The PDK used here is ASAP7 with modified .lib files: the timing, capacitance and power values were changed, while the .lef, .gds and wire RC files are unchanged. All results below are for the modified .lib, and differ from what the original PDK gives.

File: config.mk
export PLATFORM = asap7
export DESIGN_NAME = stream_grant_arbiter_flat
export DESIGN_NICKNAME = d
export VERILOG_FILES = /design/src/rtl/stream_grant_arbiter_pkg.sv /design/src/rtl/stream_grant_arbiter_if.sv /design/src/rtl/stream_grant_arbiter_rr.sv /design/src/rtl/stream_grant_arbiter.sv /design/src/flat_wrapper.sv
export SDC_FILE = /design/constraint.sdc
export NUM_CORES = 1
export LEC_CHECK = 0
export BUFFER_PORTS_ARGS = -buffer_cell BUFx2_ASAP7_75t_R
export CORE_MARGIN = 3
export CORE_UTILIZATION = 45
export CORNER = TC
export CTS_CLUSTER_DIAMETER = 50
export DETAILED_ROUTE_END_ITERATION = 10
export PLACE_DENSITY = 0.72
export RECOVER_POWER = 50
export SYNTH_ARGS = -nofsm -noshare
export SYNTH_HDL_FRONTEND = slang
export SYNTH_HIERARCHICAL = 1
export SYNTH_MINIMUM_KEEP_SIZE = 0
export SYNTH_SLANG_ARGS = --single-unit
export TC_NLDM_LIB_FILES = /design/modified/asap7sc7p5t_AO_RVT_TT_nldm_211120.lib /design/modified/asap7sc7p5t_INVBUF_RVT_TT_nldm_220122.lib /design/modified/asap7sc7p5t_OA_RVT_TT_nldm_211120.lib /design/modified/asap7sc7p5t_SIMPLE_RVT_TT_nldm_211120.lib /design/modified/asap7sc7p5t_SEQ_RVT_TT_nldm_220123.lib
File: constraint.sdc
# times in ps, capacitances in fF
create_clock -name clk_i -period 290 [get_ports clk_i]
set_clock_uncertainty 10 [all_clocks]
set_input_delay 14.5 -clock clk_i [delete_from_list [all_inputs] [get_ports clk_i]]
set_output_delay 14.5 -clock clk_i [all_outputs]
set_load 0.5 [all_outputs]
File: src/rtl/stream_grant_arbiter_pkg.sv
// Shared types and helpers for the stream crossbar: arbiter state encoding and
// the id-width rule used by both the arbiter bank and the data net.
package stream_xbar_pkg;

    typedef enum logic {
        ARB_IDLE = 1'b0,
        ARB_BUSY = 1'b1
    } arb_state_t;

    // A one-entry index space still needs one bit so ports never collapse to zero width.
    function automatic int id_width(input int n);
        if (n > 1) begin
            return $clog2(n);
        end else begin
            return 1;
        end
    endfunction

endpackage

File: src/rtl/stream_grant_arbiter_if.sv
// Request/grant bundle between the input streams, the arbiter bank and the
// crossbar data net.
interface stream_grant_arbiter_if
    import stream_xbar_pkg::*;
#(
    parameter int S_DATA_COUNT = 2,
    parameter int M_DATA_COUNT = 3
) ();

    localparam int T_ID___WIDTH = id_width(S_DATA_COUNT);
    localparam int T_DEST_WIDTH = id_width(M_DATA_COUNT);

    logic [S_DATA_COUNT-1:0][T_DEST_WIDTH-1:0] s_dest_i;
    logic [S_DATA_COUNT-1:0]                   s_valid_i;
    logic [S_DATA_COUNT-1:0]                   s_last_i;
    logic [M_DATA_COUNT-1:0]                   m_ready_i;
    logic [M_DATA_COUNT-1:0][T_ID___WIDTH-1:0] grant_o;
    logic [M_DATA_COUNT-1:0]                   arbiter_ready_o;
    logic [M_DATA_COUNT-1:0]                   busy_o;

    modport master (
        output s_dest_i,
        output s_valid_i,
        output s_last_i,
        output m_ready_i,
        input  grant_o,
        input  arbiter_ready_o,
        input  busy_o
    );

    modport slave (
        input  s_dest_i,
        input  s_valid_i,
        input  s_last_i,
        input  m_ready_i,
        output grant_o,
        output arbiter_ready_o,
        output busy_o
    );

endinterface

File: src/rtl/stream_grant_arbiter_rr.sv
// Single-output round-robin arbiter: picks a requester, then holds the grant
// until the granted source's last beat is accepted downstream.
module rr_arbiter
    import stream_xbar_pkg::*;
#(
    parameter  int S_DATA_COUNT = 2,
    localparam int T_ID___WIDTH = id_width(S_DATA_COUNT)
) (
    input  logic                    clk_i,
    input  logic                    rst_i,
    input  logic [S_DATA_COUNT-1:0] i_req,
    input  logic [S_DATA_COUNT-1:0] i_last_req,
    input  logic                    i_ready,
    output logic [T_ID___WIDTH-1:0] o_grant,
    output logic                    o_busy
);

    localparam logic [T_ID___WIDTH-1:0] LAST_IDX = T_ID___WIDTH'(S_DATA_COUNT - 1);

    arb_state_t              r_state;
    arb_state_t              w_next_state;
    logic [T_ID___WIDTH-1:0] r_grant;
    logic [T_ID___WIDTH-1:0] w_next_grant;
    logic [T_ID___WIDTH-1:0] r_ptr;
    logic [T_ID___WIDTH-1:0] w_next_ptr;
    logic [T_ID___WIDTH-1:0] w_hi_idx;
    logic [T_ID___WIDTH-1:0] w_lo_idx;
    logic [T_ID___WIDTH-1:0] w_winner;
    logic                    w_hi_any;
    logic                    w_any;
    logic                    w_eop;

    // Round-robin search: lowest requester at or above the pointer, else lowest overall.
    always_comb begin
        w_hi_idx = '0;
        w_lo_idx = '0;
        w_hi_any = 1'b0;
        for (int i = S_DATA_COUNT - 1; i >= 0; i--) begin
            w_hi_idx = (i_req[i] && (T_ID___WIDTH'(i) >= r_ptr)) ? T_ID___WIDTH'(i) : w_hi_idx;
            w_hi_any = w_hi_any | (i_req[i] && (T_ID___WIDTH'(i) >= r_ptr));
            w_lo_idx = i_req[i] ? T_ID___WIDTH'(i) : w_lo_idx;
        end
        w_any    = |i_req;
        w_winner = w_hi_any ? w_hi_idx : w_lo_idx;
    end

    // End of packet: the currently granted source presents its last beat and it is accepted.
    always_comb begin
        w_eop = 1'b0;
        for (int i = 0; i < S_DATA_COUNT; i++) begin
            w_eop = w_eop | ((r_grant == T_ID___WIDTH'(i)) && i_last_req[i]);
        end
        w_eop = w_eop & i_ready;
    end

    // Next-state logic; grant and pointer only move when a new packet is accepted.
    always_comb begin
        w_next_state = r_state;
        w_next_grant = r_grant;
        w_next_ptr   = r_ptr;
        case (r_state)
            ARB_IDLE: begin
                if (w_any) begin
                    w_next_state = ARB_BUSY;
                    w_next_grant = w_winner;
                    w_next_ptr   = (w_winner == LAST_IDX) ? '0 : w_winner + T_ID___WIDTH'(1);
                end else begin
                    w_next_state = ARB_IDLE;
                end
            end
            ARB_BUSY: begin
                if (w_eop) begin
                    w_next_state = ARB_IDLE;
                end else begin
                    w_next_state = ARB_BUSY;
                end
            end
            default: begin
                w_next_state = ARB_IDLE;
            end
        endcase
    end

    // State, grant and pointer registers; reset abandons any locked packet.
    always_ff @(posedge clk_i or posedge rst_i) begin
        if (rst_i) begin
            r_state <= ARB_IDLE;
            r_grant <= '0;
            r_ptr   <= '0;
        end else begin
            r_state <= w_next_state;
            r_grant <= w_next_grant;
            r_ptr   <= w_next_ptr;
        end
    end

    assign o_grant = r_grant;
    assign o_busy  = (r_state == ARB_BUSY);

endmodule

File: src/rtl/stream_grant_arbiter.sv
// Per-output arbiter bank for the crossbar: forms the request matrix from the
// input streams and runs one independent round-robin arbiter per output.
module stream_grant_arbiter
    import stream_xbar_pkg::*;
#(
    parameter int S_DATA_COUNT = 2,
    parameter int M_DATA_COUNT = 3
) (
    input  logic                   clk_i,
    input  logic                   rst_i,
    stream_grant_arbiter_if.slave  bus
);

    localparam int T_ID___WIDTH = id_width(S_DATA_COUNT);
    localparam int T_DEST_WIDTH = id_width(M_DATA_COUNT);

    logic [M_DATA_COUNT-1:0][S_DATA_COUNT-1:0] w_req;
    logic [M_DATA_COUNT-1:0][S_DATA_COUNT-1:0] w_last_req;
    logic [M_DATA_COUNT-1:0][T_ID___WIDTH-1:0] w_grant;
    logic [M_DATA_COUNT-1:0]                   w_busy;

    // Request matrix; destinations beyond the last output match no row.
    always_comb begin
        w_req      = '0;
        w_last_req = '0;
        for (int j = 0; j < M_DATA_COUNT; j++) begin
            for (int i = 0; i < S_DATA_COUNT; i++) begin
                w_req[j][i]      = bus.s_valid_i[i] && (bus.s_dest_i[i] == T_DEST_WIDTH'(j));
                w_last_req[j][i] = w_req[j][i] && bus.s_last_i[i];
            end
        end
    end

    for (genvar j = 0; j < M_DATA_COUNT; j++) begin : g_out
        rr_arbiter #(
            .S_DATA_COUNT (S_DATA_COUNT)
        ) u_arb (
            .clk_i      (clk_i),
            .rst_i      (rst_i),
            .i_req      (w_req[j]),
            .i_last_req (w_last_req[j]),
            .i_ready    (bus.m_ready_i[j]),
            .o_grant    (w_grant[j]),
            .o_busy     (w_busy[j])
        );
    end

    assign bus.grant_o         = w_grant;
    assign bus.busy_o          = w_busy;
    assign bus.arbiter_ready_o = w_busy & bus.m_ready_i;

endmodule
File: src/flat_wrapper.sv
// flat-port wrapper written by rule: the top's interface ports become plain ports
module stream_grant_arbiter_flat import stream_xbar_pkg::*;
#(
    parameter int S_DATA_COUNT = 2,
    parameter int M_DATA_COUNT = 3
)
  (clk_i, rst_i, bus_s_dest_i, bus_s_valid_i, bus_s_last_i, bus_m_ready_i, bus_grant_o, bus_arbiter_ready_o, bus_busy_o);
  stream_grant_arbiter_if #(.S_DATA_COUNT(S_DATA_COUNT), .M_DATA_COUNT(M_DATA_COUNT)) bus_i ();
  input  logic clk_i;
  input  logic rst_i;
  input wire logic [$bits(bus_i.s_dest_i)-1:0] bus_s_dest_i;
  input wire logic [$bits(bus_i.s_valid_i)-1:0] bus_s_valid_i;
  input wire logic [$bits(bus_i.s_last_i)-1:0] bus_s_last_i;
  input wire logic [$bits(bus_i.m_ready_i)-1:0] bus_m_ready_i;
  output wire logic [$bits(bus_i.grant_o)-1:0] bus_grant_o;
  output wire logic [$bits(bus_i.arbiter_ready_o)-1:0] bus_arbiter_ready_o;
  output wire logic [$bits(bus_i.busy_o)-1:0] bus_busy_o;
  assign bus_i.s_dest_i = bus_s_dest_i;
  assign bus_i.s_valid_i = bus_s_valid_i;
  assign bus_i.s_last_i = bus_s_last_i;
  assign bus_i.m_ready_i = bus_m_ready_i;
  assign bus_grant_o = bus_i.grant_o;
  assign bus_arbiter_ready_o = bus_i.arbiter_ready_o;
  assign bus_busy_o = bus_i.busy_o;
  stream_grant_arbiter #(.S_DATA_COUNT(S_DATA_COUNT), .M_DATA_COUNT(M_DATA_COUNT)) u_core (.clk_i(clk_i), .rst_i(rst_i), .bus(bus_i));
endmodule
File: asap7_excerpts/config.mk
# Excerpt of asap7/config.mk
# A value set with ?= is a default, which the design's own settings replace.
export DONT_USE_CELLS          = *x1p*_ASAP7* *xp*_ASAP7*
export DONT_USE_CELLS          += SDF* ICG*
export PLACE_DENSITY ?= 0.60
export MIN_ROUTING_LAYER       ?= M2
export MIN_CLK_ROUTING_LAYER   ?= M4
export MAX_ROUTING_LAYER       ?= M7
File: asap7_excerpts/tech.lef
# Excerpt of asap7/lef/asap7_tech_1x_201209.lef
LAYER M1
  TYPE ROUTING ;
  DIRECTION VERTICAL ;
  PITCH 0.036 ;
  WIDTH 0.018 ;
END M1
LAYER M2
  TYPE ROUTING ;
  DIRECTION HORIZONTAL ;
  WIDTH 0.018 ;
  PITCH 0.045 0.036 ;
END M2
LAYER M3
  TYPE ROUTING ;
  DIRECTION VERTICAL ;
  PITCH 0.036 ;
  WIDTH 0.018 ;
END M3
LAYER M4
  TYPE ROUTING ;
  DIRECTION HORIZONTAL ;
  PITCH 0.048 ;
  WIDTH 0.024 ;
END M4
LAYER M5
  TYPE ROUTING ;
  DIRECTION VERTICAL ;
  PITCH 0.048 ;
  WIDTH 0.024 ;
END M5
LAYER M6
  TYPE ROUTING ;
  DIRECTION HORIZONTAL ;
  PITCH 0.064 ;
  WIDTH 0.032 ;
END M6
LAYER M7
  TYPE ROUTING ;
  DIRECTION VERTICAL ;
  PITCH 0.064 ;
  WIDTH 0.032 ;
  TYPE ROUTING ;
  DIRECTION VERTICAL ;
END M7
# Excerpt of asap7/lef/asap7sc7p5t_28_R_1x_220121a.lef
SITE asap7sc7p5t
  CLASS CORE ;
  SIZE 0.054 BY 0.270 ;
END asap7sc7p5t
File: asap7_excerpts/setRC.tcl
# Excerpt of asap7/setRC.tcl
# Resistance in kohm and capacitance in fF, per um of wire. Final timing uses extracted values instead.
set_layer_rc -layer M2 -resistance 4.62311E-02 -capacitance 1.84542E-01
set_layer_rc -layer M3 -resistance 3.63251E-02 -capacitance 1.53955E-01
set_layer_rc -layer M4 -resistance 2.03083E-02 -capacitance 1.89434E-01
set_layer_rc -layer M5 -resistance 1.93005E-02 -capacitance 1.71593E-01
set_layer_rc -layer M6 -resistance 1.18619E-02 -capacitance 1.76146E-01
set_layer_rc -layer M7 -resistance 1.25311E-02 -capacitance 1.47030E-01
set_wire_rc -signal -resistance 3.23151E-02 -capacitance 1.73323E-01
set_wire_rc -clock -resistance 5.13971E-02 -capacitance 1.44549E-01
File: asap7_excerpts/modified/cells.lib
/* Modified .lib (not the original ASAP7 values) */
/* Excerpt of the modified library that the flow read. It holds, for a selection of cell families,
   the type with the most instances after synthesis of the first run. It also covers part of the
   worst setup path after synthesis of the first run. Some of that path's arcs have their delay
   table, with only the index points near the path's slews and loads. Where several tables fit an
   arc's edges, the slowest sets its delay; tables that set no delay on this path are left out.
   Further tables are examples, with their first few index points only. All files have the units and
   conditions of the first. Other cells, attributes and tables are omitted. */
/* /design/modified/asap7sc7p5t_AO_RVT_TT_nldm_211120.lib (modified) */
library (asap7sc7p5t_AO_RVT_TT_nldm_211120) {
  delay_model : table_lookup;
  capacitive_load_unit (1,ff);
  leakage_power_unit : "1pW";
  time_unit : "1ps";
  voltage_unit : "1V";
  input_threshold_pct_fall : 50;
  input_threshold_pct_rise : 50;
  nom_voltage : 0.7;
  output_threshold_pct_fall : 50;
  output_threshold_pct_rise : 50;
  slew_lower_threshold_pct_fall : 10;
  slew_lower_threshold_pct_rise : 10;
  slew_upper_threshold_pct_fall : 90;
  slew_upper_threshold_pct_rise : 90;
  lu_table_template (delay_template_7x7_x1) {
    variable_1 : input_net_transition;
    variable_2 : total_output_net_capacitance;
  }
  cell (AO32x1_ASAP7_75t_R) {
    area : 0.11664;
    leakage_power () {
      value : 234.328;
    }
    pin (Y) {
      direction : output;
      function : "(A1 * A2 * A3) + (B1 * B2)";
      max_capacitance : 46.08;
    }
    pin (A1) {
      direction : input;
      capacitance : 0.401919;
      rise_capacitance : 0.398809;
      fall_capacitance : 0.401919;
    }
    pin (A2) {
      direction : input;
      capacitance : 0.333498;
      rise_capacitance : 0.333498;
      fall_capacitance : 0.330546;
    }
    pin (A3) {
      direction : input;
      capacitance : 0.372262;
      rise_capacitance : 0.372262;
      fall_capacitance : 0.368841;
    }
    pin (B1) {
      direction : input;
      capacitance : 0.354441;
      rise_capacitance : 0.354441;
      fall_capacitance : 0.35443;
    }
    pin (B2) {
      direction : input;
      capacitance : 0.320906;
      rise_capacitance : 0.320906;
      fall_capacitance : 0.316379;
    }
  }
  cell (AOI21x1_ASAP7_75t_R) {
    area : 0.11664;
    pin (Y) {
      direction : output;
      function : "(!A1 * !B) + (!A2 * !B)";
      max_capacitance : 23.04;
      timing () {
        related_pin : "B";
        timing_sense : negative_unate;
        timing_type : combinational;
        when : "(A1 * !A2)";
        cell_rise (delay_template_7x7_x1) {
          index_1 ("10, 20, 40");
          index_2 ("0.36, 0.72, 1.44");
          values ( \
            "12.3656, 14.1049, 17.6402", \
            "15.6925, 17.8567, 21.5077", \
            "20.2051, 23.004, 27.9508" \
          );
        }
      }
    }
    pin (A1) {
      direction : input;
      capacitance : 0.890016;
      rise_capacitance : 0.879064;
      fall_capacitance : 0.890016;
    }
    pin (A2) {
      direction : input;
      capacitance : 0.770631;
      rise_capacitance : 0.770631;
      fall_capacitance : 0.769972;
    }
    pin (B) {
      direction : input;
      capacitance : 0.907496;
      rise_capacitance : 0.907496;
      fall_capacitance : 0.90592;
    }
  }
}
/* /design/modified/asap7sc7p5t_INVBUF_RVT_TT_nldm_220122.lib (modified) */
library (asap7sc7p5t_INVBUF_RVT_TT_nldm_211120) {
  lu_table_template (delay_template_7x7_x1) {
    variable_1 : input_net_transition;
    variable_2 : total_output_net_capacitance;
  }
  cell (BUFx3_ASAP7_75t_R) {
    area : 0.08748;
    leakage_power () {
      value : 216.914;
    }
    pin (Y) {
      direction : output;
      function : "A";
      max_capacitance : 92.16;
      timing () {
        related_pin : "A";
        timing_sense : positive_unate;
        timing_type : combinational;
        cell_rise (delay_template_7x7_x1) {
          index_1 ("5, 10, 20");
          index_2 ("1.44, 2.88");
          values ( \
            "21.3169, 24.6628", \
            "23.7801, 27.1093", \
            "28.355, 31.6511" \
          );
        }
      }
    }
    pin (A) {
      direction : input;
      capacitance : 0.528856;
      rise_capacitance : 0.528856;
      fall_capacitance : 0.528835;
    }
  }
  cell (INVx1_ASAP7_75t_R) {
    area : 0.04374;
    leakage_power () {
      value : 53.7167;
    }
    pin (Y) {
      direction : output;
      function : "!A";
      max_capacitance : 46.08;
      timing () {
        related_pin : "A";
        timing_sense : negative_unate;
        timing_type : combinational;
        cell_rise (delay_template_7x7_x1) {
          index_1 ("5, 10");
          index_2 ("0.72, 1.44");
          values ( \
            "11.4659, 16.3365", \
            "14.4409, 19.2824" \
          );
        }
      }
    }
    pin (A) {
      direction : input;
      capacitance : 0.495942;
      rise_capacitance : 0.495942;
      fall_capacitance : 0.495718;
    }
  }
}
/* /design/modified/asap7sc7p5t_OA_RVT_TT_nldm_211120.lib (modified) */
library (asap7sc7p5t_OA_RVT_TT_nldm_211120) {
  lu_table_template (delay_template_7x7_x1) {
    variable_1 : input_net_transition;
    variable_2 : total_output_net_capacitance;
  }
  cell (OA21x2_ASAP7_75t_R) {
    area : 0.10206;
    pin (Y) {
      direction : output;
      function : "(A1 * B) + (A2 * B)";
      max_capacitance : 92.16;
      timing () {
        related_pin : "A1";
        timing_sense : positive_unate;
        timing_type : combinational;
        cell_rise (delay_template_7x7_x1) {
          index_1 ("10, 20, 40");
          index_2 ("1.44, 2.88");
          values ( \
            "26.8364, 31.21", \
            "30.7648, 35.072", \
            "37.3906, 41.791" \
          );
        }
      }
    }
    pin (A1) {
      direction : input;
      capacitance : 0.488122;
      rise_capacitance : 0.481488;
      fall_capacitance : 0.488122;
    }
    pin (A2) {
      direction : input;
      capacitance : 0.514704;
      rise_capacitance : 0.513853;
      fall_capacitance : 0.514704;
    }
    pin (B) {
      direction : input;
      capacitance : 0.503936;
      rise_capacitance : 0.503936;
      fall_capacitance : 0.497298;
    }
  }
  cell (OAI21x1_ASAP7_75t_R) {
    area : 0.11664;
    leakage_power () {
      value : 205.925;
    }
    pin (Y) {
      direction : output;
      function : "(!A1 * !A2) + (!B)";
      max_capacitance : 46.08;
    }
    pin (A1) {
      direction : input;
      capacitance : 0.978912;
      rise_capacitance : 0.978912;
      fall_capacitance : 0.965404;
    }
    pin (A2) {
      direction : input;
      capacitance : 0.838197;
      rise_capacitance : 0.838197;
      fall_capacitance : 0.838131;
    }
    pin (B) {
      direction : input;
      capacitance : 1.10061;
      rise_capacitance : 1.09872;
      fall_capacitance : 1.10061;
    }
  }
}
/* /design/modified/asap7sc7p5t_SIMPLE_RVT_TT_nldm_211120.lib (modified) */
library (asap7sc7p5t_SIMPLE_RVT_TT_nldm_211120) {
  lu_table_template (delay_template_7x7_x1) {
    variable_1 : input_net_transition;
    variable_2 : total_output_net_capacitance;
  }
  power_lut_template (power_template_7x7_x1) {
    variable_1 : input_transition_time;
    variable_2 : total_output_net_capacitance;
  }
  cell (AND2x2_ASAP7_75t_R) {
    area : 0.08748;
    leakage_power () {
      value : 296.576;
    }
    pin (Y) {
      direction : output;
      function : "(A * B)";
      max_capacitance : 92.16;
      timing () {
        related_pin : "A";
        timing_sense : positive_unate;
        timing_type : combinational;
        cell_fall (delay_template_7x7_x1) {
          index_1 ("20, 40, 80, 160");
          index_2 ("1.44, 2.88");
          values ( \
            "40.9256, 45.9357", \
            "51.6169, 56.7713", \
            "67.6355, 73.1702", \
            "90.1994, 96.3253" \
          );
        }
      }
      internal_power () {
        related_pin : "B";
        rise_power (power_template_7x7_x1) {
          index_1 ("5, 10");
          index_2 ("1.44, 2.88");
          values ( \
            "0.138327, 0.144589", \
            "0.135655, 0.141848" \
          );
        }
      }
    }
    pin (A) {
      direction : input;
      capacitance : 0.463993;
      rise_capacitance : 0.463993;
      fall_capacitance : 0.451299;
    }
    pin (B) {
      direction : input;
      capacitance : 0.505269;
      rise_capacitance : 0.504984;
      fall_capacitance : 0.505269;
    }
  }
  cell (NAND2x1_ASAP7_75t_R) {
    area : 0.08748;
    leakage_power () {
      value : 197.069;
    }
    pin (Y) {
      direction : output;
      function : "(!A) + (!B)";
      max_capacitance : 46.08;
      timing () {
        related_pin : "A";
        timing_sense : negative_unate;
        timing_type : combinational;
        cell_rise (delay_template_7x7_x1) {
          index_1 ("5, 10, 20");
          index_2 ("0.72, 1.44");
          values ( \
            "10.9997, 14.1418", \
            "12.818, 16.0632", \
            "16.6957, 19.8798" \
          );
        }
      }
      internal_power () {
        related_pin : "B";
        rise_power (power_template_7x7_x1) {
          index_1 ("5, 10, 20");
          index_2 ("0.72, 1.44");
          values ( \
            "0.120215, 0.124997", \
            "0.115486, 0.119232", \
            "0.110807, 0.113658" \
          );
        }
      }
    }
    pin (A) {
      direction : input;
      capacitance : 0.722834;
      rise_capacitance : 0.722834;
      fall_capacitance : 0.696399;
    }
    pin (B) {
      direction : input;
      capacitance : 0.722942;
      rise_capacitance : 0.721855;
      fall_capacitance : 0.722942;
    }
  }
  cell (NOR2x2_ASAP7_75t_R) {
    area : 0.1458;
    leakage_power () {
      value : 310.198;
    }
    pin (Y) {
      direction : output;
      function : "(!A * !B)";
      max_capacitance : 92.16;
      timing () {
        related_pin : "A";
        timing_sense : negative_unate;
        timing_type : combinational;
        cell_rise (delay_template_7x7_x1) {
          index_1 ("5, 10");
          index_2 ("1.44, 2.88");
          values ( \
            "17.0588, 22.2907", \
            "19.7867, 25.0526" \
          );
        }
      }
    }
    pin (A) {
      direction : input;
      capacitance : 1.52532;
      rise_capacitance : 1.47149;
      fall_capacitance : 1.52532;
    }
    pin (B) {
      direction : input;
      capacitance : 1.62016;
      rise_capacitance : 1.62016;
      fall_capacitance : 1.61438;
    }
  }
  cell (OR3x1_ASAP7_75t_R) {
    area : 0.08748;
    leakage_power () {
      value : 100.762;
    }
    pin (Y) {
      direction : output;
      function : "(A) + (B) + (C)";
      max_capacitance : 46.08;
      timing () {
        related_pin : "A";
        timing_sense : positive_unate;
        timing_type : combinational;
        cell_rise (delay_template_7x7_x1) {
          index_1 ("5, 10");
          index_2 ("0.72, 1.44, 2.88");
          values ( \
            "13.0386, 16.0377, 21.7371", \
            "14.6808, 17.6742, 23.3826" \
          );
        }
      }
    }
    pin (A) {
      direction : input;
      capacitance : 0.425886;
      rise_capacitance : 0.425886;
      fall_capacitance : 0.424377;
    }
    pin (B) {
      direction : input;
      capacitance : 0.398205;
      rise_capacitance : 0.390055;
      fall_capacitance : 0.398205;
    }
    pin (C) {
      direction : input;
      capacitance : 0.398411;
      rise_capacitance : 0.389501;
      fall_capacitance : 0.398411;
    }
  }
  cell (TIEHIx1_ASAP7_75t_R) {
    area : 0.04374;
    leakage_power () {
      value : 1.73613;
    }
    pin (H) {
      direction : output;
      function : "1";
    }
  }
}
/* /design/modified/asap7sc7p5t_SEQ_RVT_TT_nldm_220123.lib (modified) */
library (asap7sc7p5t_SEQ_RVT_TT_nldm_220123) {
  lu_table_template (delay_template_7x7) {
    variable_1 : input_net_transition;
    variable_2 : total_output_net_capacitance;
  }
  power_lut_template (passive_power_template_7x1) {
    variable_1 : input_transition_time;
  }
  cell (DFFASRHQNx1_ASAP7_75t_R) {
    area : 0.37908;
    leakage_power () {
      value : 623.279;
    }
    pin (QN) {
      direction : output;
      function : "IQN";
      max_capacitance : 46.08;
      timing () {
        related_pin : "CLK";
        timing_sense : non_unate;
        timing_type : rising_edge;
        cell_fall (delay_template_7x7) {
          index_1 ("5, 10");
          index_2 ("1.44, 2.88");
          values ( \
            "79.0609, 91.4139", \
            "81.4067, 93.7657" \
          );
        }
      }
    }
    pin (CLK) {
      direction : input;
      capacitance : 0.379577;
      rise_capacitance : 0.379577;
      fall_capacitance : 0.378099;
      internal_power () {
        when : "(!D * !RESETN * !SETN * !QN)";
        rise_power (passive_power_template_7x1) {
          index_1 ("5, 10");
          values ( \
            "0.18958, 0.187517" \
          );
        }
      }
    }
    pin (D) {
      direction : input;
      capacitance : 0.460577;
      rise_capacitance : 0.460577;
      fall_capacitance : 0.458179;
    }
    pin (RESETN) {
      direction : input;
      capacitance : 0.606628;
      rise_capacitance : 0.606628;
      fall_capacitance : 0.604606;
    }
    pin (SETN) {
      direction : input;
      capacitance : 0.885149;
      rise_capacitance : 0.883337;
      fall_capacitance : 0.885149;
    }
    ff (IQN,IQNN) {
      clear : "!SETN";
      clocked_on : "CLK";
      next_state : "!D";
      preset : "!RESETN";
    }
  }
}
# results with the modified .lib
The excerpt's cells in the synthesized netlist of the first run:

Instances and area
* DFFASRHQNx1: count 9, total area 3.412 um2
* NAND2x1: count 9, total area 0.787 um2
* AND2x2: count 7, total area 0.612 um2
* INVx1: count 6, total area 0.262 um2
* AO32x1: count 3, total area 0.350 um2
* AOI21x1: count 3, total area 0.350 um2
* OAI21x1: count 3, total area 0.350 um2
* OA21x2: count 3, total area 0.306 um2
* BUFx3: count 3, total area 0.262 um2
* OR3x1: count 3, total area 0.262 um2
* TIEHIx1: count 3, total area 0.131 um2
* NOR2x2: count 1, total area 0.146 um2
* types not in the excerpt (7): count 24, total area 2.100 um2
* all cells: count 77, total area 9.331 um2

Cell delays on the worst setup path before layout of the first run:

OpenSTA, ideal clock, no wires.

* path type: register to register
* launch clock arrival: 0.0 ps

Arcs
* DFFASRHQNx1: timing arc CLK to QN, transitions rise to fall, input transition 0.0 ps, fanout 2, output load 2.32 fF, cell delay 84.3 ps
* AND2x2: timing arc A to Y, transitions fall to fall, input transition 46.4 ps, fanout 1, output load 0.91 fF, cell delay 52.2 ps
* AOI21x1: timing arc B to Y, transitions fall to rise, input transition 15.3 ps, fanout 1, output load 0.48 fF, cell delay 14.8 ps
* OA21x2: timing arc A1 to Y, transitions rise to rise, input transition 16.2 ps, fanout 1, output load 0.46 fF, cell delay 26.3 ps

* arrival: 177.7 ps
* required time: 254.2 ps
* slack: 76.5 ps

# results with the modified .lib
==> impl_metrics.py, run 1 <==
metrics = {
    "outcome": {
        "status": "finished, final reports clean",
    },
    "clock_tree": {
        "numCtsBuffers": 3,
        "holdBufCountCts": 5,
        "cts_tree": "built",
        "clk_latency_ps": 53,
        "post-cts-setup-buffer-count": 0,
        "clockRootBuffer": "BUFx2",
        "clk_path_buf_depth": 2,
        "cts.sinks": 9,
        "cts_resized": 0,
        "path_clk_slew_ps": 23,
        "htree_levels": 1,
    },
    "timing": {
        "worstMarginPinSlew_ps": 55.3,
        "hold_viol": 0,
        "fin_ws_ps": 13.1,
        "max_freq_ghz": 3.61,
        "fin_crit_sh": 0.955,
        "fin_crit_ps": 277,
        "drv_slew": 0,
        "rsz0062_at_grt": "no",
        "relSlewSlack": 0.827,
        "finalSetupViolCount": 0,
        "hold_slack_ps": 4.70,
        "finalSetupTns_ps": 0,
    },
    "worst_setup_path": {
        "path_max_fanout": 4,
        "crit_arrival_ps": 252,
        "ff2ff_path_depth": 3,
        "slowest_stage": "DFFASRHQNx1",
        "cp-start-kind": "flip-flop",
        "rrSetupSlack_ps": 67,
        "crit_required_ps": 266,
        "max_stage_delay_ps": 99,
        "end_kind": "output port",
        "path_class": "flip-flop to output port",
        "reg2reg_to": "u_core/g_out[1].u_arb/o_busy$_DFF_PP0_",
        "worstPathCellList": "INVx2 -> AND2x2 -> BUFx2",
        "r2r-start": "u_core/g_out[1].u_arb/o_grant$_DFFE_PP0P_",
    },
    "detailed_routing": {
        "vias_per_cell": 5.31,
        "drt_iter0_drc": 26,
        "wirelength_um": 223,
        "vias": 743,
        "drcViolationCount": 0,
        "drt-pass1-iter-count": 2,
        "antenna_left": 0,
        "wl_per_cell_um": 1.59,
    },
    "grt": {
        "overflow": 0,
        "grt_pass1_wl_um": 347,
        "grt_start_max_net_pins": 7,
        "grt_pass1_vias": 742,
        "grtUsageTotal": 0.0255,
    },
    "pwr": {
        "p_clk_frac": 0.151,
        "switching_share": 0.406,
        "peakVddDrop_mv": 3.26,
        "power_frac_comb": 0.428,
        "totalPowerFinal_uw": 132,
        "seqPwrFrac": 0.421,
        "netSwitchingPower_uw": 53.4,
        "p_leak_nw": 14.6,
        "p_int_uw": 78.3,
        "powerDensity_mw_per_mm2": 10600,
    },
    "synthesis": {
        "ys_seq_area_frac": 0.366,
        "ys_warn_count": 36,
        "yosysTopAreaCell": "DFFASRHQNx1",
        "synth_top_area_share": 0.366,
        "synthCells": 77,
        "synth_cell_types": 19,
        "synth_area_um2": 9.33,
        "yosys-top-cells-area": "DFFASRHQNx1, NAND2x1, AND2x2",
        "synth_ff_type": "DFFASRHQNx1",
        "synth-async-reset-ratio": 1.00,
        "synth-seq-cells": 9,
        "netlist_top_cells_count": "DFFASRHQNx1, NAND2x1, AND2x2",
        "avgSynthCellArea_um2": 0.121,
    },
    "flow_run": {
        "cap_violations": 0,
    },
    "place": {
        "place.gp.congestion": 0.488,
        "dp.cells": 131,
        "numPortBuffers": 21,
        "placed_area_um2": 11.7,
        "place_hpwl_um": 201,
        "place_ws_ps": 69.9,
    },
    "layout": {
        "fin_cells": 140,
        "n_antenna_cell": 0,
        "layout-drive-gt1-share": 0.518,
        "num-fill-cells": 120,
        "syn_to_final_growth_pct": 32.8,
        "fin_area_um2": 12.4,
        "utilization": 0.683,
        "fin_nets": 124,
    },
    "floorplan": {
        "chipHeight_um": 10.6,
        "die_area_um2": 111,
        "start_util": 0.514,
        "rows": 15,
        "fp.dieW_um": 10.6,
        "core-area_um2": 18.2,
        "ioPinCount": 22,
    },
    "worst_hold_path": {
        "hold_path.class": "input port to async pin",
    },
}
-- power by group through the flow --
stage / logic [mW] / clock network [mW] / registers (mW)
floorplan: 0.0460 / 0 / 0.0545
global placement: 0.0564 / 0 / 0.0558
detailed placement: 0.0569 / 0 / 0.0567
CTS: 0.0580 / 0.0203 / 0.0557
global route: 0.0617 / 0.0215 / 0.0565
finish: 0.0564 / 0.0198 / 0.0555
-- routing by layer --
layer  global-route usage  vias up  wire [µm]
M7                      0        -          0
M6                      0        0          0
M5                 0.0174        0         23
M4                 0.0227       17         31
M3                 0.0427       33         91
M2                 0.0446      388         77
M1                      -      305          -
-- kinds of logic after synthesis --
kind of cell	count (synthesis)	synth area share
flip-flops	9	0.366
buffers and inverters	19	0.133
AND/OR/NAND/NOR	31	0.314
AO/OA/AOI/OAI	15	0.173
other	3	0.0141
-- registers in the layout, summed over array words and instances (netlist names) --
signal	count
u_core/g_out.u_arb/o_busy	3
u_core/g_out.u_arb/r_ptr	3
u_core/g_out.u_arb/o_grant	3
-- critical path: cells and delay by family (launching register included) --
kind                   cells  cell delay, ps
buffers and inverters      2              61
DFF                        1              99
and+or+nand+nor            1              40
-- final cells by class --
type / count / area, µm² / area share
clock buffer: 4 / 0.292 / 0.0235
inverter: 16 / 0.977 / 0.0788
tie: 9 / 0.394 / 0.0318
tap: 30 / 0.875 / 0.0706
timing repair buffer: 26 / 1.90 / 0.153
sequential: 9 / 3.41 / 0.275
multi-input combinational: 46 / 4.55 / 0.367
-- layout by cell type (no fill, tap or decap) --
cell type,count
BUFx2,30
INVx1,6
TIEHIx1,9
INVx3,3
DFFASRHQNx1,9
AO21x1,3
AND3x2,1
INVx2,4
AND4x2,5
OR3x1,3
AND2x2,7
AOI21x1,3
NOR2x2,1
AO32x1,3
AND3x1,5
NAND2x1,9
OAI21x1,3
OA21x2,3
INVx4,3
-- worst max path at each step --
stage / from / to / slack (ps)
2_1_floorplan: u_core/g_out[0].u_arb/o_grant$_DFFE_PP0P_ / u_core/g_out[0].u_arb/o_busy$_DFF_PP0_ / 77
3_3_place_gp: u_core/g_out[1].u_arb/o_grant$_DFFE_PP0P_ / u_core/g_out[1].u_arb/o_busy$_DFF_PP0_ / 71
3_5_place_dp: u_core/g_out[1].u_arb/o_grant$_DFFE_PP0P_ / u_core/g_out[1].u_arb/o_busy$_DFF_PP0_ / 70
4_1_cts: u_core/g_out[0].u_arb/o_busy$_DFF_PP0_ / bus_arbiter_ready_o[0] / 11
5_1_grt: u_core/g_out[2].u_arb/o_busy$_DFF_PP0_ / bus_arbiter_ready_o[2] / 2
6_report: u_core/g_out[2].u_arb/o_busy$_DFF_PP0_ / bus_arbiter_ready_o[2] / 13
Power figures use the tool's default switching activity.
==> run 2: changes to the inputs <==
==> constraint.sdc (replaced) <==
# times in ps, capacitances in fF
create_clock -name clk_i -period 290 [get_ports clk_i]
set_clock_uncertainty 10 [all_clocks]
set_input_delay 14.5 -clock clk_i [delete_from_list [all_inputs] [get_ports clk_i]]
set_output_delay 14.5 -clock clk_i [all_outputs]
set_load 10 [all_outputs]
# results with the modified .lib
==> impl_metrics.py, run 2 (same netlist as run 1, synthesis figures left out) <==
metrics = {
    "timing": {
        "finalSetupTns_ps": 0,
        "max_freq_ghz": 3.58,
        "relSlewSlack": 0.769,
        "fin_crit_sh": 0.964,
        "hold_slack_ps": 3.19,
        "fin_ws_ps": 10.3,
        "rsz0062_at_grt": "no",
        "finalSetupViolCount": 0,
        "worstMarginPinSlew_ps": 74.1,
        "fin_crit_ps": 280,
        "hold_viol": 0,
        "drv_slew": 0,
    },
    "clock_tree": {
        "numCtsBuffers": 3,
        "cts.sinks": 9,
        "htree_levels": 1,
        "path_clk_slew_ps": 24,
        "cts_tree": "built",
        "clockRootBuffer": "BUFx2",
        "clk_path_buf_depth": 2,
        "clk_latency_ps": 53,
    },
    "layout": {
        "n_antenna_cell": 0,
        "layout-drive-gt1-share": 0.535,
        "syn_to_final_growth_pct": 36.9,
        "fin_nets": 128,
        "layout_common_cells": "BUFx2, NAND2x1, DFFASRHQNx1, TIEHIx1, AND2x2",
        "mostFrequentLayoutCell": "BUFx2",
    },
    "detailed_routing": {
        "antenna_left": 0,
        "drt-pass1-iter-count": 2,
        "vias_per_cell": 5.38,
        "wirelength_um": 232,
        "drcViolationCount": 0,
        "wl_per_cell_um": 1.61,
        "vias": 775,
        "drt_iter0_drc": 6,
    },
    "floorplan": {
        "start_util": 0.514,
        "chipHeight_um": 10.6,
        "core-area_um2": 18.2,
        "die_area_um2": 111,
        "ioPinCount": 22,
        "fp.dieW_um": 10.6,
        "rows": 15,
    },
    "worst_setup_path": {
        "slowest_stage": "DFFASRHQNx1",
        "cp-start-kind": "flip-flop",
        "path_max_fanout": 4,
        "max_stage_delay_ps": 90,
        "crit_arrival_ps": 255,
        "cp_num_buf_inv": 2,
        "path_class": "flip-flop to output port",
        "worstPathCellList": "INVx2 -> AND2x2 -> BUFx4f",
        "cp_top_family": "flip-flops",
        "crit_required_ps": 266,
        "end_kind": "output port",
    },
    "flow_run": {
        "cap_violations": 0,
    },
    "worst_hold_path": {
        "hold_path.class": "input port to async pin",
    },
    "grt": {
        "grt_start_max_net_pins": 7,
        "grt_pass1_wl_um": 353,
        "grtUsageTotal": 0.0256,
        "grt_pass1_vias": 734,
        "overflow": 0,
    },
    "place": {
        "place.gp.congestion": 0.485,
        "place_ws_ps": 47.4,
        "numPortBuffers": 21,
        "place_hpwl_um": 198,
    },
    "pwr": {
        "p_leak_nw": 15.3,
        "powerDensity_mw_per_mm2": 13700,
        "peakVddDrop_mv": 3.79,
        "totalPowerFinal_uw": 175,
    },
    "outcome": {
        "status": "finished, final reports clean",
    },
}
==> run 2: what timing repair did <==
| action | in CTS | in global routing |
|---|---|---|
| endpoints found under the setup margin | 3 | 2 |
| gates resized for setup | 2 | 2 |
| cloned | 0 | 0 |
| hold endpoints to repair | 12 | 0 |
| hold buffers | 5 | 0 |
| setup buffers | 3 | 1 |
==> run 2: worst min-delay path, cell delays in order <==
cell	delay (ps)
BUFx2	20
BUFx2	24
BUFx2	28
INVx1	25
==> run 2: where the power goes <==
part,internal (mW),total [mW],switching (mW)
clock,0.00870,0.0200,0.0113
combinational,0.0310,0.101,0.0697
sequential,0.0413,0.0548,0.0136
total,0.0809,0.175,0.0945
==> run 2: cell type report <==
| class | instances | area [µm²] |
|---|---|---|
| inverter | 16 | 0.977 |
| tap | 30 | 0.875 |
| tie | 9 | 0.394 |
| sequential | 9 | 3.41 |
| timing repair buffer | 30 | 2.27 |
| multi-input combinational | 46 | 4.55 |
| fill | 115 | 5.38 |
| clock buffer | 4 | 0.292 |
==> run 2: layer usage <==
layer  wire [µm]  global-route usage  part of all wire  vias to the layer above
M1             -                   -                 -                      313
M7             0                   0                 0                        -
M5            13              0.0120             0.056                        0
M4            40              0.0231              0.17                       15
M6             0                   0                 0                        0
M2            71              0.0458              0.31                      391
M3           105              0.0457              0.45                       56
==> run 2: final timing paths <==
check | startpoint | endpoint | slack [ps] | cells after the start
max in group asynchronous | rst_i | u_core/g_out[1].u_arb/o_grant$_DFFE_PP0P_ | 244 | 4
hold reg to reg | u_core/g_out[0].u_arb/r_ptr$_DFFE_PP0P_ | u_core/g_out[0].u_arb/r_ptr$_DFFE_PP0P_ | 87 | 2
hold / removal | rst_i | u_core/g_out[2].u_arb/o_grant$_DFFE_PP0P_ | 3 | 4
min in group clk_i | bus_m_ready_i[2] | u_core/g_out[2].u_arb/o_busy$_DFF_PP0_ | 5 | 4
setup / recovery | u_core/g_out[1].u_arb/o_busy$_DFF_PP0_ | bus_arbiter_ready_o[1] | 10 | 3
setup reg to reg | u_core/g_out[2].u_arb/o_grant$_DFFE_PP0P_ | u_core/g_out[2].u_arb/o_busy$_DFF_PP0_ | 64 | 3
==> run 2: stage by stage <==
stage / std cells / instance area, µm² / util
3_5_place_dp: 131 / 11.7 / 0.647
5_1_grt: 144 / 12.8 / 0.704
6_report: 144 / 12.8 / 0.704
3_3_place_gp: 131 / 11.7 / 0.647
2_1_floorplan: 83 / 9.59 / -
4_1_cts: 143 / 12.7 / 0.699
==> run 3: changes to the inputs <==
--- a/config.mk
+++ b/config.mk
@@ -13,6 +13,7 @@
 export DETAILED_ROUTE_END_ITERATION = 10
 export PLACE_DENSITY = 0.72
 export RECOVER_POWER = 50
+export REMOVE_ABC_BUFFERS = 1
 export SYNTH_ARGS = -nofsm -noshare
 export SYNTH_HDL_FRONTEND = slang
 export SYNTH_HIERARCHICAL = 1
# results with the modified .lib
==> impl_metrics.py, run 3 (same netlist as run 1, synthesis figures left out) <==
metrics = {
    "pwr": {
        "p_leak_nw": 15.1,
        "peakVddDrop_mv": 4.15,
        "powerDensity_mw_per_mm2": 13600,
    },
    "layout": {
        "n_antenna_cell": 0,
        "layout-drive-gt1-share": 0.531,
        "syn_to_final_growth_pct": 35.6,
        "mostFrequentLayoutCell": "BUFx2",
        "layout_common_cells": "BUFx2, NAND2x1, DFFASRHQNx1, TIEHIx1, AND2x2",
        "fin_nets": 127,
    },
    "detailed_routing": {
        "antenna_left": 0,
        "wl_m3_um": 73,
        "drt-m2-wl_um": 89,
        "wirelength_um": 208,
        "wl_m4_um": 39,
        "wl_per_cell_um": 1.45,
        "vias_per_cell": 5.13,
        "drcViolationCount": 0,
        "drt_iter0_drc": 5,
        "drt-pass1-iter-count": 2,
        "vias": 734,
    },
    "grt": {
        "overflow": 0,
        "grt_pass1_vias": 670,
        "grt_pass1_wl_um": 314,
        "grt_start_max_net_pins": 7,
        "grtUsageTotal": 0.0226,
    },
    "timing": {
        "worstMarginPinSlew_ps": 72.4,
        "fin_crit_ps": 278,
        "finalSetupViolCount": 0,
        "fin_ws_ps": 12.3,
        "fin_crit_sh": 0.958,
        "max_freq_ghz": 3.60,
        "drv_slew": 0,
        "finalSetupTns_ps": 0,
        "hold_viol": 0,
        "rsz0062_at_grt": "no",
        "relSlewSlack": 0.774,
    },
    "worst_setup_path": {
        "cp_num_buf_inv": 2,
        "end_kind": "output port",
        "path_max_fanout": 4,
        "reg2reg_to": "u_core/g_out[2].u_arb/o_busy$_DFF_PP0_",
        "crit_required_ps": 266,
        "r2r-start": "u_core/g_out[2].u_arb/o_grant$_DFFE_PP0P_",
        "cp_num_cells": 3,
        "ff2ff_path_depth": 3,
        "rrSetupSlack_ps": 66,
        "cp-start-kind": "flip-flop",
        "path_class": "flip-flop to output port",
        "max_stage_delay_ps": 88,
        "slowest_stage": "DFFASRHQNx1",
        "cp_top_family": "flip-flops",
        "worstPathCellList": "INVx2 -> AND2x2 -> BUFx3",
        "crit_arrival_ps": 253,
    },
    "floorplan": {
        "rows": 15,
        "start_util": 0.514,
        "die_area_um2": 111,
        "ioPinCount": 22,
        "chipHeight_um": 10.6,
        "fp.dieW_um": 10.6,
        "core-area_um2": 18.2,
    },
    "flow_run": {
        "cap_violations": 0,
    },
    "worst_hold_path": {
        "hold_path.class": "input port to async pin",
    },
    "clock_tree": {
        "cts_tree": "built",
        "clk_path_buf_depth": 2,
        "htree_levels": 1,
        "cts.sinks": 9,
        "numCtsBuffers": 3,
        "clockRootBuffer": "BUFx2",
        "path_clk_slew_ps": 21,
        "clk_latency_ps": 52,
    },
    "place": {
        "place_ws_ps": 48.3,
        "place_hpwl_um": 186,
        "place.gp.congestion": 0.484,
        "numPortBuffers": 21,
    },
    "outcome": {
        "status": "finished, final reports clean",
    },
}
## run 3: worst register-to-register path: stages, from the launching register on
cell and delay, ps:
DFFASRHQNx1 95, AND2x2 54, AOI21x1 16, OA21x2 28
## run 3: through the flow
step                       util  cells  hold WS, ps  area, µm²  power [mW]
final                     0.697    143         3.43       12.7       0.172
after floorplan               -     80        -15.5       9.33       0.134
after detailed placement  0.647    131         16.7       11.7       0.153
after CTS                 0.699    143         2.47       12.7       0.174
after global routing      0.697    143         4.06       12.7       0.179
after global placement    0.647    131         17.2       11.7       0.152
## run 3: power breakdown
part           internal (mW)  switching, mW
clock network        0.00866         0.0100
logic                 0.0303         0.0689
registers             0.0413         0.0127
## run 3: cell type report
cell class | instances | area, µm²
Fill cell | 102 | 5.50
Multi-Input combinational cell | 46 | 4.55
Sequential cell | 9 | 3.41
Timing Repair Buffer | 29 | 2.16
Inverter | 16 | 0.977
Tap cell | 30 | 0.875
Tie cell | 9 | 0.394
Clock buffer | 4 | 0.292
## run 3: worst max path at each step
stage | startpoint | to
finish | u_core/g_out[2].u_arb/o_busy$_DFF_PP0_ | bus_arbiter_ready_o[2]
global placement | u_core/g_out[2].u_arb/o_busy$_DFF_PP0_ | bus_arbiter_ready_o[2]
global route | u_core/g_out[0].u_arb/o_busy$_DFF_PP0_ | bus_arbiter_ready_o[0]
CTS | u_core/g_out[0].u_arb/o_busy$_DFF_PP0_ | bus_arbiter_ready_o[0]
detailed placement | u_core/g_out[2].u_arb/o_busy$_DFF_PP0_ | bus_arbiter_ready_o[2]
floorplan | u_core/g_out[0].u_arb/o_busy$_DFF_PP0_ | bus_arbiter_ready_o[0]
## run 3: metal layers
| metal | up-vias | track usage | part of all wire |
|---|---|---|---|
| M1 | 311 | - | - |
| M7 | - | 0 | 0 |
| M4 | 6 | 0.0206 | 0.19 |
| M5 | 0 | 0.0105 | 0.029 |
| M3 | 44 | 0.0318 | 0.35 |
| M2 | 373 | 0.0501 | 0.43 |
| M6 | 0 | 0 | 0 |
## run 3: what timing repair did
| item | 4_1_cts | 5_1_grt |
|---|---|---|
| setup buffers | 3 | 0 |
| gates resized for setup | 2 | 1 |
| setup endpoints to repair | 3 | 1 |
| endpoints found under the hold margin | 12 | 0 |
| hold buffers | 5 | 0 |
